### config.mk
export PLATFORM = ihp-sg13g2
export DESIGN_NAME = guess_game_ctrl_flat
export DESIGN_NICKNAME = d
export VERILOG_FILES = /design/src/rtl/guess_game_pkg.sv /design/src/rtl/guess_game_if.sv /design/src/rtl/gg_btn_cond.sv /design/src/rtl/guess_game_ctrl.sv /design/src/flat_wrapper.sv
export SDC_FILE = /design/constraint.sdc
export NUM_CORES = 1
export LEC_CHECK = 0
export BUFFER_PORTS_ARGS = -buffer_cell sg13g2_buf_4
export CORE_MARGIN = 24
export CORE_UTILIZATION = 48
export CTS_BUF_LIST = sg13g2_buf_8
export CTS_CLUSTER_DIAMETER = 200
export DETAILED_ROUTE_END_ITERATION = 12
export GPL_TIMING_DRIVEN = 0
export HOLD_SLACK_MARGIN = 0.06
export PLACE_DENSITY = 0.79
export RECOVER_POWER = 100
export SLEW_MARGIN = 15
export SYNTH_ARGS = -nofsm -noshare
export SYNTH_HDL_FRONTEND = slang
export SYNTH_SLANG_ARGS = --single-unit
### constraint.sdc
create_clock -name clk -period 1 [get_ports clk]
set_input_delay 0.2 -clock clk [delete_from_list [all_inputs] [get_ports clk]]
set_output_delay 0.2 -clock clk [all_outputs]
set_load 0.01 [all_outputs]
### src/rtl/guess_game_pkg.sv
// rtl/guess_game_pkg.sv - shared types and constants for the number-guess game sequencer
package guess_game_pkg;

  typedef enum logic [1:0] {
    IDLE = 2'd0,
    PLAY = 2'd1,
    WIN  = 2'd2,
    LOSE = 2'd3
  } gg_state_t;

  localparam logic [1:0] CMP_GT   = 2'd0;
  localparam logic [1:0] CMP_LT   = 2'd1;
  localparam logic [1:0] CMP_EQ   = 2'd2;
  localparam logic [1:0] CMP_NONE = 2'd3;
  localparam logic [1:0] PAGE_MAX = 2'd2;

  // Display page rotation 0 -> 1 -> 2 -> 0.
  function automatic logic [1:0] next_page(input logic [1:0] p);
    return (p >= PAGE_MAX) ? 2'd0 : p + 2'd1;
  endfunction

endpackage

### src/rtl/guess_game_if.sv
// rtl/guess_game_if.sv - board-side buttons/switches and display-side status bundle
interface guess_game_if #(
  parameter int VAL_W = 17,
  parameter int TRY_W = 4
);
  logic             set_btn;
  logic             guess_btn;
  logic             page_btn;
  logic [VAL_W-1:0] n_in;
  logic [VAL_W-1:0] m_in;
  logic [TRY_W-1:0] tries_in;

  logic [VAL_W-1:0] n_value;
  logic [VAL_W-1:0] m_value;
  logic [1:0]       cmp_out;
  logic [TRY_W-1:0] try_cnt;
  logic [TRY_W-1:0] try_limit;
  logic [1:0]       page;
  logic             playing;
  logic             win;
  logic             lose;

  // Game controller side.
  modport master (
    input  set_btn, guess_btn, page_btn, n_in, m_in, tries_in,
    output n_value, m_value, cmp_out, try_cnt, try_limit, page, playing, win, lose
  );

  // Board / display side.
  modport slave (
    output set_btn, guess_btn, page_btn, n_in, m_in, tries_in,
    input  n_value, m_value, cmp_out, try_cnt, try_limit, page, playing, win, lose
  );
endinterface

### src/rtl/gg_btn_cond.sv
// rtl/gg_btn_cond.sv - button synchroniser, optional debounce (GG_DEBOUNCE_EN), rising-edge pulse
module gg_btn_cond #(
  parameter int DB_CYC = 16
) (
  input  logic clk,
  input  logic rst_n,
  input  logic btn,
  output logic pulse
);

  logic s1, s2, lvl, lvl_q;

  // Two-flop synchroniser for the asynchronous button level.
  always_ff @(posedge clk or negedge rst_n) begin
    if (!rst_n) begin
      s1 <= 1'b0;
      s2 <= 1'b0;
    end else begin
      s1 <= btn;
      s2 <= s1;
    end
  end

`ifdef GG_DEBOUNCE_EN
  localparam int CW = $clog2(DB_CYC + 1);
  logic [CW-1:0] db_cnt;
  logic          filt;

  // Filtered level follows the synced level only after DB_CYC stable clocks.
  always_ff @(posedge clk or negedge rst_n) begin
    if (!rst_n) begin
      db_cnt <= '0;
      filt   <= 1'b0;
    end else if (s2 == filt) begin
      db_cnt <= '0;
    end else if (db_cnt == CW'(DB_CYC - 1)) begin
      db_cnt <= '0;
      filt   <= s2;
    end else begin
      db_cnt <= db_cnt + 1'b1;
    end
  end

  assign lvl = filt;
`else
  assign lvl = s2;
`endif

  // Previous level, so the pulse is combinational and lands one edge earlier.
  always_ff @(posedge clk or negedge rst_n) begin
    if (!rst_n) lvl_q <= 1'b0;
    else        lvl_q <= lvl;
  end

  assign pulse = lvl & ~lvl_q;

endmodule

### src/rtl/guess_game_ctrl.sv
// rtl/guess_game_ctrl.sv - number-guess game FSM, compare, try counter, page select; GG_DEBOUNCE_EN adds button debounce
module guess_game_ctrl
  import guess_game_pkg::*;
#(
  parameter int VAL_W  = 17,
  parameter int TRY_W  = 4,
  parameter int DB_CYC = 16
) (
  input  logic         clk,
  input  logic         rst_n,
  guess_game_if.master gg
);

  logic set_p, guess_p, page_p;

  gg_btn_cond #(.DB_CYC(DB_CYC)) u_set   (.clk(clk), .rst_n(rst_n), .btn(gg.set_btn),   .pulse(set_p));
  gg_btn_cond #(.DB_CYC(DB_CYC)) u_guess (.clk(clk), .rst_n(rst_n), .btn(gg.guess_btn), .pulse(guess_p));
  gg_btn_cond #(.DB_CYC(DB_CYC)) u_page  (.clk(clk), .rst_n(rst_n), .btn(gg.page_btn),  .pulse(page_p));

  gg_state_t        state_q, state_d;
  logic [VAL_W-1:0] n_q, n_d, m_q, m_d;
  logic [1:0]       cmp_q, cmp_d, page_q, page_d;
  logic [TRY_W-1:0] cnt_q, cnt_d, lim_q, lim_d;
  logic             playing_q, win_q, lose_q;

  logic [1:0]       cmp_code;
  logic [TRY_W:0]   cnt_inc;

  assign cmp_code = (gg.m_in > n_q) ? CMP_GT :
                    (gg.m_in < n_q) ? CMP_LT : CMP_EQ;
  // One bit wider so the limit test cannot wrap.
  assign cnt_inc  = {1'b0, cnt_q} + 1'b1;

  // Next-state and next register values; set beats guess, terminal entry forces page 0.
  always_comb begin
    state_d = state_q;
    n_d     = n_q;
    m_d     = m_q;
    cmp_d   = cmp_q;
    cnt_d   = cnt_q;
    lim_d   = lim_q;
    page_d  = page_p ? next_page(page_q) : page_q;
    if (set_p) begin
      if (gg.tries_in != '0) begin
        n_d     = gg.n_in;
        lim_d   = gg.tries_in;
        cnt_d   = '0;
        cmp_d   = CMP_NONE;
        m_d     = '0;
        page_d  = 2'd0;
        state_d = PLAY;
      end else begin
        state_d = IDLE;
      end
    end else if (guess_p && state_q == PLAY) begin
      m_d   = gg.m_in;
      cnt_d = cnt_inc[TRY_W-1:0];
      cmp_d = cmp_code;
      if (cmp_code == CMP_EQ) begin
        state_d = WIN;
        page_d  = 2'd0;
      end else if (cnt_inc >= {1'b0, lim_q}) begin
        state_d = LOSE;
        page_d  = 2'd0;
      end
    end
  end

  // Game registers, with status flags registered from the next state.
  always_ff @(posedge clk or negedge rst_n) begin
    if (!rst_n) begin
      state_q   <= IDLE;
      n_q       <= '0;
      m_q       <= '0;
      cmp_q     <= CMP_NONE;
      cnt_q     <= '0;
      lim_q     <= '0;
      page_q    <= 2'd0;
      playing_q <= 1'b0;
      win_q     <= 1'b0;
      lose_q    <= 1'b0;
    end else begin
      state_q   <= state_d;
      n_q       <= n_d;
      m_q       <= m_d;
      cmp_q     <= cmp_d;
      cnt_q     <= cnt_d;
      lim_q     <= lim_d;
      page_q    <= page_d;
      playing_q <= (state_d == PLAY);
      win_q     <= (state_d == WIN);
      lose_q    <= (state_d == LOSE);
    end
  end

  assign gg.n_value   = n_q;
  assign gg.m_value   = m_q;
  assign gg.cmp_out   = cmp_q;
  assign gg.try_cnt   = cnt_q;
  assign gg.try_limit = lim_q;
  assign gg.page      = page_q;
  assign gg.playing   = playing_q;
  assign gg.win       = win_q;
  assign gg.lose      = lose_q;

endmodule
### src/flat_wrapper.sv
// flat-port wrapper written by rule: the top's interface ports become plain ports
module guess_game_ctrl_flat import guess_game_pkg::*;
#(
  parameter int VAL_W  = 17,
  parameter int TRY_W  = 4,
  parameter int DB_CYC = 16
)
  (clk, rst_n, gg_set_btn, gg_guess_btn, gg_page_btn, gg_n_in, gg_m_in, gg_tries_in, gg_n_value, gg_m_value, gg_cmp_out, gg_try_cnt, gg_try_limit, gg_page, gg_playing, gg_win, gg_lose);
  guess_game_if #(.VAL_W(VAL_W), .TRY_W(TRY_W)) gg_i ();
  input  logic clk;
  input  logic rst_n;
  input wire logic [$bits(gg_i.set_btn)-1:0] gg_set_btn;
  input wire logic [$bits(gg_i.guess_btn)-1:0] gg_guess_btn;
  input wire logic [$bits(gg_i.page_btn)-1:0] gg_page_btn;
  input wire logic [$bits(gg_i.n_in)-1:0] gg_n_in;
  input wire logic [$bits(gg_i.m_in)-1:0] gg_m_in;
  input wire logic [$bits(gg_i.tries_in)-1:0] gg_tries_in;
  output wire logic [$bits(gg_i.n_value)-1:0] gg_n_value;
  output wire logic [$bits(gg_i.m_value)-1:0] gg_m_value;
  output wire logic [$bits(gg_i.cmp_out)-1:0] gg_cmp_out;
  output wire logic [$bits(gg_i.try_cnt)-1:0] gg_try_cnt;
  output wire logic [$bits(gg_i.try_limit)-1:0] gg_try_limit;
  output wire logic [$bits(gg_i.page)-1:0] gg_page;
  output wire logic [$bits(gg_i.playing)-1:0] gg_playing;
  output wire logic [$bits(gg_i.win)-1:0] gg_win;
  output wire logic [$bits(gg_i.lose)-1:0] gg_lose;
  assign gg_i.set_btn = gg_set_btn;
  assign gg_i.guess_btn = gg_guess_btn;
  assign gg_i.page_btn = gg_page_btn;
  assign gg_i.n_in = gg_n_in;
  assign gg_i.m_in = gg_m_in;
  assign gg_i.tries_in = gg_tries_in;
  assign gg_n_value = gg_i.n_value;
  assign gg_m_value = gg_i.m_value;
  assign gg_cmp_out = gg_i.cmp_out;
  assign gg_try_cnt = gg_i.try_cnt;
  assign gg_try_limit = gg_i.try_limit;
  assign gg_page = gg_i.page;
  assign gg_playing = gg_i.playing;
  assign gg_win = gg_i.win;
  assign gg_lose = gg_i.lose;
  guess_game_ctrl #(.VAL_W(VAL_W), .TRY_W(TRY_W), .DB_CYC(DB_CYC)) u_core (.clk(clk), .rst_n(rst_n), .gg(gg_i));
endmodule
==> results.tsv, run 1 <==
stage	metric	value	unit
synthesis	flops & latches, synth	60	
floorplan	die outline area	0.0227	mm2
timing	portion of the clock cycle consumed by the worst path in the final layout	136	%
clock_tree	H-tree levels	4	
timing	post-route minimum period	1.36	ns
route	mean routed wirelength per cell	31.8	um
clock_tree	Bufs on Longest Clock Path	2	
clock_tree	clock edge transition at the registers on the reported setup and hold paths	0.03	ns
route	first drt pass iteration count	4	
clock_tree	insertion delay of the later-clocked pin in the worst-skew pair	0.23	ns
route	count of vias placed by the detailed router	2841	
final_layout	number of standard cells in the final layout excluding fillers	464	
synthesis	share of cell area taken by muxes after synthesis	5.38	%
power_and_ir_drop	power density normalized to cell area	910	mW/mm2
critical_path	delay-heaviest family, CP	compound AO/OA/AOI/OAI gates	
global_route	busiest grt layer	Metal2	
power_and_ir_drop	total power of the final layout	0.00726	W
timing	number of failing hold endpoints at the final stage	0	
synthesis	library cell occupying the most area in the post-synthesis netlist	sg13g2_dfrbpq_1	
status	result of the run	complete, but fails checks	
global_route	GRT Resource Usage Total	8.11	%
timing	Worst-Margin Slew	0.262	ns
timing	final worst slack	-0.357	ns
clock_tree	sinks on the clock net	60	
critical_path	Worst path max stage delay	0.23	ns
placed_design	placer's final routability congestion estimate	0.529	
synthesis	post-synthesis instance area	0.00506	mm2
synthesis	simple-gate area share of the yosys netlist	14.7	%
global_route	global routing Metal4 resource utilization	0.391	%
synthesis	mean cell area of the mapped netlist	18.2	um2
floorplan	vertical die dimension	151	um
timing	pins over their fanout limit	1	
synthesis	ranking of synthesized cells by instance count	sg13g2_dfrbpq_1 (60), sg13g2_inv_1 (36), sg13g2_a22oi_1 (23), sg13g2_o21ai_1 (23), sg13g2_nand2b_1 (16)	
route	total wire length	14800	um
global_route	maximum number of pins on one net before global-route repair	17	
critical_path	largest fanout on the critical path	5	
critical_path	category of the worst setup path launch point	register	
final_layout	fillcell total	363	
critical_path	WP buf/inv	1	
synthesis	Ys Warns	1	
route	ANT nets after route	0	
power_and_ir_drop	worst ir drop on vdd	10.0	mV
timing	number of failing setup endpoints in the final timing report	35	
synthesis	share of Yosys cell area claimed by the top area cell type	58.1	%
floorplan	total number of tap cells	0	
synthesis	Top FF cell, synth	sg13g2_dfrbpq_1	
floorplan	standard-cell row count	26	
critical_path	required time worst endpoint	1.11	ns
synthesis	register area share after synthesis	58.1	%
clock_tree	TritonCTS buffer count	17	
route	number of DRC markers after the initial detailed-route iteration	236	
critical_path	data arrival time of the critical path	1.47	ns
synthesis	top area cells in the synthesized netlist	sg13g2_dfrbpq_1 (58%), sg13g2_mux2_1 (5.4%), sg13g2_a22oi_1 (4.9%), sg13g2_o21ai_1 (4.1%), sg13g2_inv_1 (3.9%)	
critical_path	critical path capture point type	register	
timing	headroom to the max-slew limit	89.5	%
placed_design	# placed instances	387	
timing	Worst Skew	0.00743	ns
min_path	type of the worst min-delay path	primary input to register	
final_layout	Total Nets Final	495	
synthesis	Post-Synthesis Cells	278	
critical_path	critical-path cell list	xor2_1 -> nor4_2 -> and3_1 -> a221oi_1 -> nor2b_1 -> o21ai_1 -> buf_1 -> and2_1	
synthesis	XOR/XNOR share of the synthesized area	3.45	%
global_route	first-pass GRT wire length	19600	um
global_route	gr ovfl total	0	
clock_tree	clock tree from TritonCTS	done	
final_layout	area growth from synthesis to layout	57.8	%
final_layout	final antenna diode count	0	
synthesis	number of distinct library cells after synthesis	26	
final_layout	proportion of layout cells with a drive suffix above 1	32.5	%
status	failing checks	fanout limit, setup timing	
global_route	antenna violations before repair	0	
clock_tree	CTS root buffer	sg13g2_buf_8	
floorplan	initial cell density of the core	50.3	%
timing	RSZ-0062 raised after global routing	yes	
synthesis	combinational family with the most area after synthesis	simple AND/OR/NAND/NOR gates	
power_and_ir_drop	total leakage power	216	nW
timing	number of slew-limit violations in the final report	0	
global_route	via count of the first global-routing pass	2773	
critical_path	library cell contributing the largest single delay on the critical path	sg13g2_dfrbpq_1	
global_route	Metal3 track demand over resource in global routing	12.0	%
synthesis	most instantiated library cell after synthesis	sg13g2_dfrbpq_1	
floorplan	boundary pin count	92	
placed_design	half-perimeter wire length after placement	9770	um
synthesis	fraction of the mapped netlist area in compound gates	13.4	%
floorplan	horizontal die dimension	151	um
floorplan	area of the core	0.0100	mm2
timing	achievable clock frequency	0.737	GHz
global_route	GR Util Metal2	21.1	%
placed_design	number of port buffers	91	
job	Max Cap Violations	0	
route	residual DRC count	0	
route	number of vias per cell	6.12	
critical_path	kind of critical path	register to register	
synthesis	nets in the synthesized netlist	321	
worst reg2reg max path, stage delays in order, from the launching register on:
cell and delay (ns):
sg13g2_dfrbpq_1 0.23, sg13g2_xor2_1 0.18, sg13g2_nor4_2 0.07, sg13g2_and3_1 0.11, sg13g2_a221oi_1 0.22, sg13g2_nor2b_1 0.08, sg13g2_o21ai_1 0.15, sg13g2_buf_1 0.11
sg13g2_and2_1 0.08
state kept, by name, summed over array words and instances, names as in the netlist, 2 cells and up:
signal / flops
u_core.gg.m_value: 17
u_core.gg.n_value: 17
u_core.gg.try_cnt: 4
u_core.gg.try_limit: 4
u_core.gg.cmp_out: 2
u_core.gg.page: 2
u_core.state_q: 2
routing by layer:
layer	share of wire, %	routed length (um)	up-vias
Metal1	-	-	1373
Metal2	54	7970	1342
Metal3	40	5960	126
Metal4	5.6	829	0
Metal5	0	0	-
final timing paths:
kind	start	endpoint	slack, ns	cells after the start
setup / recovery	u_core.gg.n_value[9]	u_core.gg.playing	-0.36	8
hold / removal	gg_n_in[3]	u_core.gg.n_value[3]	0.13	3
setup reg to reg	u_core.gg.n_value[9]	u_core.gg.playing	-0.36	8
hold reg to reg	u_core.u_guess.s1	u_core.u_guess.lvl	0.19	0
max in group asynchronous	rst_n	u_core.gg.page[0]	0.07	4
min in group asynchronous	rst_n	u_core.u_page.lvl	0.34	2
final cells by class:
type	instances	area (um2)	share of cell area, %
inverter	36	200	2.50
timing repair buffer	158	2160	27.1
sequential	60	2970	37.3
multi-input combinational	175	2010	25.2
clock inverter	14	76.2	0.955
buffer	4	160	2.00
clock buffer	17	401	5.03
power breakdown:
part | total, W | internal (W) | switching [W]
clock network | 0.00203 | 0.00128 | 0.000750
logic | 0.00141 | 0.000774 | 0.000638
registers | 0.00382 | 0.00364 | 0.000179
cells by family after synthesis:
group	after synthesis
xor+xnor	12
simple gates	82
flops	60
mux	15
buf+inv	43
compound gates	66
cell usage in the layout, fill, tap and decap left out, types with 8 or more instances in the layout:
| cell type | n |
|---|---|
| sg13g2_buf_1 | 61 |
| sg13g2_xor2_1 | 8 |
| sg13g2_inv_1 | 48 |
| sg13g2_mux2_1 | 15 |
| sg13g2_a22oi_1 | 23 |
| sg13g2_o21ai_1 | 23 |
| sg13g2_buf_8 | 25 |
| sg13g2_dfrbpq_2 | 18 |
| sg13g2_buf_16 | 12 |
| sg13g2_buf_4 | 62 |
| sg13g2_dlygate4sd2_1 | 9 |
| sg13g2_a21oi_1 | 9 |
| sg13g2_nor2b_1 | 11 |
| sg13g2_nand2b_1 | 13 |
| sg13g2_dfrbpq_1 | 42 |
| sg13g2_nand2_1 | 9 |
what timing repair did:
item	in CTS	in global routing
setup buffers	29	20
hold buffers	3	0
endpoints found under the hold margin	3	0
pin swaps	35	30
endpoints found under the setup margin	51	43
resized for setup	47	45
stage by stage:
stage	hold WS, ns	setup slack [ns]	cell area, um2	setup TNS, ns	utilization [%]
after floorplan	0.184	-0.0796	5130	-0.233	-
after global placement	0.185	-0.338	6450	-5.30	64.2
after detailed placement	0.184	-0.465	6580	-13.56	65.5
after CTS	0.130	-0.232	7590	-2.53	75.5
after global routing	0.135	-0.413	7980	-7.01	79.4
final	0.133	-0.357	7980	-4.98	79.4
No activity file was read; power rests on OpenSTA's default activity.
==> run 2, diff against run 1 <==
--- a/config.mk
+++ b/config.mk
@@ -15,6 +15,7 @@
 export HOLD_SLACK_MARGIN = 0.06
 export PLACE_DENSITY = 0.79
 export RECOVER_POWER = 100
+export SETUP_SLACK_MARGIN = 0.1
 export SLEW_MARGIN = 15
 export SYNTH_ARGS = -nofsm -noshare
 export SYNTH_HDL_FRONTEND = slang
==> run 2 against run 1 <==
  * The flow still finishes with violations (fanout limit, setup timing)
  * Largest cell class unchanged
  * First-iteration DRC count increased by 43%
  * Sequential power is essentially flat
  * Clock power about the same
  * Highest routed layer is now Metal5
  * Cell area grew 1.1%
  * Cell count grew 2.2%
  * Power about the same
  * Global-route usage increased by 0.68 points
  * Sequential share of layout area fell by 0.48 points
  * Utilization up 0.88 points
==> results.tsv, run 2 (synthesis gave the netlist of run 1 again) <==
stage	metric	value	unit	change
route	ANT nets after route	0		unchanged
clock_tree	clock edge transition at the registers on the reported setup and hold paths	0.03	ns	about the same
clock_tree	H-tree levels	4		unchanged
global_route	antenna violations before repair	0		unchanged
status	result of the run	complete, but fails checks		
min_path	worst hold start	gg_n_in[9]		
critical_path	path length in cells of the critical path	8		unchanged
route	mean routed wirelength per cell	32.4	um	+1.7%
critical_path	library cell contributing the largest single delay on the critical path	sg13g2_dfrbpq_1		
critical_path	critical path capture point type	register		
final_layout	proportion of layout cells with a drive suffix above 1	32.7	%	+0.16 points
route	number of vias per cell	6.25		+2.1%
timing	number of slew-limit violations in the final report	0		unchanged
placed_design	placer's final routability congestion estimate	0.526		-0.55%
global_route	GRT Resource Usage Total	8.78	%	+0.68 points
power_and_ir_drop	worst ir drop on vdd	8.27	mV	-18%
timing	number of failing setup endpoints in the final timing report	53		+51%
floorplan	vertical die dimension	151	um	unchanged
critical_path	flop2flop setup slack	-0.35	ns	about the same
critical_path	data arrival time of the critical path	1.45	ns	-0.02 ns
clock_tree	Bufs on Longest Clock Path	2		unchanged
critical_path	required time worst endpoint	1.10	ns	about the same
critical_path	WP buf/inv	1		unchanged
final_layout	most frequent standard cell in the layout excluding fill and tap cells	sg13g2_buf_1		
route	routed length on Metal2	7820	um	-1.9%
floorplan	standard-cell row count	26		unchanged
placed_design	# placed instances	388		+0.26%
timing	achievable clock frequency	0.739	GHz	+0.32%
power_and_ir_drop	total leakage power	214	nW	-0.93%
clock_tree	TritonCTS buffer count	17		unchanged
timing	number of failing hold endpoints at the final stage	0		unchanged
timing	RSZ-0062 raised after global routing	yes		
floorplan	area of the core	0.0100	mm2	unchanged
clock_tree	sinks on the clock net	60		unchanged
clock_tree	insertion delay of the later-clocked pin in the worst-skew pair	0.23	ns	about the same
floorplan	die outline area	0.0227	mm2	unchanged
placed_design	Placement Setup Slack	-0.513	ns	-0.0474 ns
timing	headroom to the max-slew limit	88.9	%	-0.68 points
critical_path	category of the worst setup path launch point	register		
critical_path	Worst Reg2Reg Path Length in Cells	8		unchanged
route	residual DRC count	0		unchanged
clock_tree	clock tree from TritonCTS	done		
floorplan	horizontal die dimension	151	um	unchanged
floorplan	boundary pin count	92		unchanged
clock_tree	CTS root buffer	sg13g2_buf_8		
min_path	endpoint with the worst hold slack	u_core.gg.n_value[9]		
min_path	type of the worst min-delay path	primary input to register		
route	number of DRC markers after the initial detailed-route iteration	338		+43%
final_layout	fillcell total	367		+1.1%
final_layout	commonest non-fill, non-tap cells in the layout	sg13g2_buf_1 (71), sg13g2_buf_4 (59), sg13g2_inv_1 (47)		
final_layout	area of combinational cells with multiple inputs	0.00202	mm2	+0.27%
timing	Worst-Margin Slew	0.279	ns	+0.0171 ns
critical_path	kind of critical path	register to register		
global_route	first-pass GRT wire length	20900	um	+6.6%
floorplan	total number of tap cells	0		unchanged
status	failing checks	fanout limit, setup timing		
critical_path	reg-to-reg critical path startpoint	u_core.gg.n_value[2]		
timing	portion of the clock cycle consumed by the worst path in the final layout	135	%	-0.43 points
final_layout	final antenna diode count	0		unchanged
timing	Worst Skew	0.00734	ns	-0.0000925 ns
critical_path	delay-heaviest family, CP	simple AND/OR/NAND/NOR gates		
route	count of vias placed by the detailed router	2964		+4.3%
final_layout	Reg area	0.00297	mm2	-0.18%
critical_path	critical-path cell list	xor2_1 -> nor4_1 -> and3_1 -> a221oi_1 -> nor2b_1 -> o21ai_1 -> buf_1 -> nor2_1		
route	Metal3 Routed Length	6470	um	+8.5%
route	routed wl Metal4	1030	um	+24%
placed_design	number of port buffers	91		unchanged
final_layout	number of standard cells in the final layout excluding fillers	474		+2.2%
global_route	gr ovfl total	0		unchanged
placed_design	half-perimeter wire length after placement	9820	um	+0.47%
timing	pins over their fanout limit	1		unchanged
critical_path	endpoint of the worst register-to-register path	u_core.gg.win		
timing	final worst slack	-0.353	ns	+0.00435 ns
route	total wire length	15300	um	+3.9%
min_path	worst hold stages	3		unchanged
critical_path	Worst path max stage delay	0.22	ns	about the same
global_route	maximum number of pins on one net before global-route repair	17		unchanged
route	first drt pass iteration count	5		+1
final_layout	Total Nets Final	506		+2.2%
job	Max Cap Violations	0		unchanged
global_route	via count of the first global-routing pass	2822		+1.8%
critical_path	largest fanout on the critical path	4		-1
floorplan	initial cell density of the core	50.3	%	unchanged
power_and_ir_drop	power density normalized to cell area	899	mW/mm2	-1.2%
final_layout	final standard cell utilization of the core	80.3	%	+0.88 points
timing	post-route minimum period	1.35	ns	-0.00435 ns
final_layout	area growth from synthesis to layout	59.5	%	
-- run 2: cell count changes in the layout (fill, tap and decap cells not counted), moves of 2 or more --
| cell | delta |
|---|---|
| sg13g2_buf_4 | -3 |
| sg13g2_dlygate4sd2_1 | -2 |
| sg13g2_nand2_2 | +4 |
| sg13g2_a21oi_1 | -2 |
| sg13g2_buf_1 | +10 |
| sg13g2_dfrbpq_1 | +3 |
| sg13g2_dfrbpq_2 | -3 |
| sg13g2_buf_8 | +2 |
| sg13g2_nand2_1 | -4 |
| sg13g2_buf_2 | +4 |
| sg13g2_a21oi_2 | +2 |
-- run 2: per-layer routing --
layer,global-route usage (%),vias up,share of wire [%]
Metal1,-,1388,-
Metal2,22.6,1405,51
Metal3,13.4,166,42
Metal4,0.226,5,6.7
Metal5,0,-,0.15
-- run 2: worst register-to-register path, delay by kind of cell (launching register included) --
family | cells | stage delay [ns]
xor gates and xnor gates | 1 | 0.12
DFF | 1 | 0.22
and+or+nand+nor | 4 | 0.54
AOI/OAI and AO/OA | 2 | 0.25
buffers and inverters | 1 | 0.12
-- run 2: metrics by stage --
stage          power [W]  hold slack (ns)  cell area [um2]  TNS [ns]
2_1_floorplan    0.00431            0.184             5180    -0.269
3_3_place_gp     0.00491            0.185             6500     -3.45
3_5_place_dp     0.00498            0.184             6640    -13.60
4_1_cts          0.00721            0.114             7940     -3.01
5_1_grt          0.00752            0.111             8070     -9.78
6_report         0.00725            0.126             8070     -6.96
-- run 2: worst max path at each step --
stage	from	endpoint	slack, ns
after CTS	u_core.gg.n_value[15]	u_core.gg.lose	-0.23
after detailed placement	u_core.u_set.lvl_q	u_core.gg.n_value[8]	-0.51
final	u_core.gg.n_value[2]	u_core.gg.win	-0.35
after global routing	u_core.gg.n_value[2]	u_core.gg.lose	-0.42
after floorplan	u_core.gg.try_cnt[1]	u_core.gg.playing	-0.08
after global placement	gg_m_in[8]	u_core.gg.playing	-0.31
-- run 2: repair_timing --
item / 4_1_cts / 5_1_grt
pin swaps: 22 / 18
hold buffers: 3 / 0
endpoints found under the setup margin: 51 / 54
resized for setup: 68 / 26
setup buffers: 28 / 25
hold endpoints to repair: 3 / 0
-- run 2: where the power goes --
part	switching, W	internal, W
registers	0.000176	0.00364
clock network	0.000749	0.00127
logic	0.000647	0.000771
total	0.00157	0.00568
-- run 2: layout make-up --
class                      instances  area share, %
multi-input combinational        175           25.0
clock buffer                      17           4.97
timing repair buffer             166           27.2
inverter                          36           2.61
buffer                             7           2.59
clock inverter                    13          0.877
sequential                        60           36.8
==> run 3, diff against run 2 <==
--- a/config.mk
+++ b/config.mk
@@ -15,6 +15,7 @@
 export HOLD_SLACK_MARGIN = 0.06
 export PLACE_DENSITY = 0.79
 export RECOVER_POWER = 100
+export REMOVE_ABC_BUFFERS = 1
 export SETUP_SLACK_MARGIN = 0.1
 export SLEW_MARGIN = 15
 export SYNTH_ARGS = -nofsm -noshare
==> run 3 against run 2 <==
  * The flow still finishes with violations (fanout limit, setup timing)
  * Utilization decreased by 7.3 points
  * Sequential cell count stayed put
  * Routed wire length is 13% lower
  * Count of clock-buffer cells in the layout did not move
==> results.tsv, run 3 (synthesis gave the netlist of run 1 again) <==
stage	metric	value	unit	change
route	number of vias per cell	5.99		-4.2%
clock_tree	H-tree levels	4		unchanged
final_layout	area growth from synthesis to layout	45.0	%	
timing	final worst slack	-0.308	ns	+0.0451 ns
critical_path	critical-path cell list	nor2b_2 -> nor4_2 -> buf_2 -> buf_8 -> nor2_2 -> buf_2 -> buf_8 -> a22oi_1 -> nand3b_1 -> a22oi_1 -> nor2_1		
floorplan	horizontal die dimension	151	um	unchanged
timing	portion of the clock cycle consumed by the worst path in the final layout	131	%	-4.5 points
clock_tree	clock tree from TritonCTS	done		
timing	headroom to the max-slew limit	90.5	%	+1.7 points
global_route	via count of the first global-routing pass	2706		-4.1%
final_layout	most frequent standard cell in the layout excluding fill and tap cells	sg13g2_buf_1		
floorplan	initial cell density of the core	50.3	%	unchanged
global_route	gr ovfl total	0		unchanged
critical_path	data arrival time of the critical path	1.42	ns	-0.03 ns
timing	achievable clock frequency	0.764	GHz	+3.4%
critical_path	category of the worst setup path launch point	register		
route	residual DRC count	0		unchanged
floorplan	vertical die dimension	151	um	unchanged
timing	number of failing hold endpoints at the final stage	0		unchanged
critical_path	required time worst endpoint	1.11	ns	about the same
timing	number of failing setup endpoints in the final timing report	51		-3.8%
job	Max Cap Violations	0		unchanged
placed_design	placer's final routability congestion estimate	0.520		-1.2%
route	mean routed wirelength per cell	30.4	um	-6.0%
status	failing checks	fanout limit, setup timing		
status	result of the run	complete, but fails checks		
route	number of DRC markers after the initial detailed-route iteration	211		-38%
global_route	antenna violations before repair	0		unchanged
route	count of vias placed by the detailed router	2629		-11%
timing	Worst-Margin Slew	0.238	ns	-0.0414 ns
final_layout	final standard cell utilization of the core	73.0	%	-7.3 points
timing	Worst Skew	0.00556	ns	-0.00178 ns
timing	post-route minimum period	1.31	ns	-0.0451 ns
floorplan	boundary pin count	92		unchanged
global_route	maximum number of pins on one net before global-route repair	17		unchanged
critical_path	kind of critical path	register to register		
clock_tree	sinks on the clock net	60		unchanged
route	ANT nets after route	0		unchanged
floorplan	total number of tap cells	0		unchanged
final_layout	Total Nets Final	480		-5.1%
floorplan	standard-cell row count	26		unchanged
timing	RSZ-0062 raised after global routing	yes		
final_layout	proportion of layout cells with a drive suffix above 1	23.2	%	-9.5 points
final_layout	commonest non-fill, non-tap cells in the layout	sg13g2_buf_1 (59), sg13g2_dfrbpq_1 (54), sg13g2_buf_4 (43)		
min_path	type of the worst min-delay path	primary input to register		
route	total wire length	13400	um	-13%
clock_tree	insertion delay of the later-clocked pin in the worst-skew pair	0.22	ns	about the same
timing	number of slew-limit violations in the final report	0		unchanged
power_and_ir_drop	total leakage power	231	nW	+8.2%
critical_path	library cell contributing the largest single delay on the critical path	sg13g2_dfrbpq_1		
timing	pins over their fanout limit	1		unchanged
floorplan	area of the core	0.0100	mm2	unchanged
global_route	first-pass GRT wire length	19700	um	-6.0%
power_and_ir_drop	worst ir drop on vdd	8.37	mV	+1.2%
placed_design	half-perimeter wire length after placement	9890	um	+0.78%
critical_path	critical path capture point type	register		
timing	Total Negative Setup Slacks	-7.89	ns	-0.935 ns
floorplan	die outline area	0.0227	mm2	unchanged
clock_tree	TritonCTS buffer count	17		unchanged
power_and_ir_drop	power density normalized to cell area	939	mW/mm2	+4.4%
critical_path	Worst path max stage delay	0.19	ns	-0.03 ns
route	first drt pass iteration count	4		-1
placed_design	number of port buffers	91		unchanged
clock_tree	clock edge transition at the registers on the reported setup and hold paths	0.03	ns	about the same
clock_tree	Bufs on Longest Clock Path	2		unchanged
global_route	GRT Resource Usage Total	8.26	%	-0.52 points
final_layout	final antenna diode count	0		unchanged
clock_tree	CTS root buffer	sg13g2_buf_8		
critical_path	largest fanout on the critical path	5		+1
run 3: cell count changes in the layout (fill, tap and decap cells not counted), moves of 8 or more:
| cell | before | now |
|---|---|---|
| sg13g2_dfrbpq_2 | 15 | 6 |
| sg13g2_buf_16 | 12 | 3 |
| sg13g2_dfrbpq_1 | 45 | 54 |
| sg13g2_dlygate4sd2_1 | 7 | 15 |
| sg13g2_buf_4 | 59 | 43 |
| sg13g2_buf_1 | 71 | 59 |
run 3: per-layer routing:
metal / vias up / routed length, um / track usage (%)
Metal4: 2 / 441 / 0.144
Metal1: 1326 / - / -
Metal3: 97 / 5570 / 12.5
Metal5: - / 4 / 0
Metal2: 1204 / 7340 / 21.5
run 3: critical path: cells and delay by family, from the launching register on:
family,cells,cell delay [ns]
AO/OA/AOI/OAI,2,0.23
AND/OR/NAND/NOR,5,0.40
flip-flops,1,0.19
buffers and inverters,4,0.37
run 3: metrics by stage:
| stage | power (W) | std cells | setup slack (ns) | cell area (um2) | hold slack [ns] |
|---|---|---|---|---|---|
| after floorplan | 0.00425 | 271 | -1.15 | 5000 | 0.184 |
| after global placement | 0.00485 | 362 | -1.98 | 6330 | 0.184 |
| after detailed placement | 0.00492 | 385 | -0.769 | 6490 | 0.184 |
| after CTS | 0.00702 | 431 | -0.275 | 7460 | 0.127 |
| after global routing | 0.00716 | 439 | -0.419 | 7330 | 0.116 |
| final | 0.00688 | 439 | -0.308 | 7330 | 0.139 |
run 3: cell type report:
class                      instances  area [um2]
clock buffer                      17         401
clock inverter                     4        21.8
fill                             438        2720
inverter                          36         196
multi-input combinational        175        1950
sequential                        60        2950
timing repair buffer             147        1810
run 3: path summary, 6_finish.rpt:
kind / start / end / slack, ns / cells past startpoint
min in group asynchronous: rst_n / u_core.gg.n_value[16] / 0.59 / 3
max in group asynchronous: rst_n / u_core.gg.try_limit[1] / -0.11 / 5
hold / removal: gg_n_in[9] / u_core.gg.n_value[9] / 0.14 / 3
setup / recovery: u_core.u_set.lvl / u_core.gg.cmp_out[0] / -0.31 / 11
setup reg to reg: u_core.u_set.lvl / u_core.gg.cmp_out[0] / -0.31 / 11
hold reg to reg: u_core.u_guess.s1 / u_core.u_guess.lvl / 0.19 / 0
run 3: repair_timing:
| item | in CTS | in global routing |
|---|---|---|
| pin swaps | 24 | 14 |
| hold buffers | 3 | 0 |
| setup buffers | 22 | 8 |
| endpoints found under the setup margin | 66 | 57 |
| endpoints found under the hold margin | 3 | 0 |
| resized for setup | 63 | 12 |
run 3: where the power goes:
| group | internal, W | switching [W] |
|---|---|---|
| registers | 0.00362 | 0.000151 |
| clock network | 0.00124 | 0.000687 |
| logic | 0.000614 | 0.000563 |
| total | 0.00548 | 0.00140 |
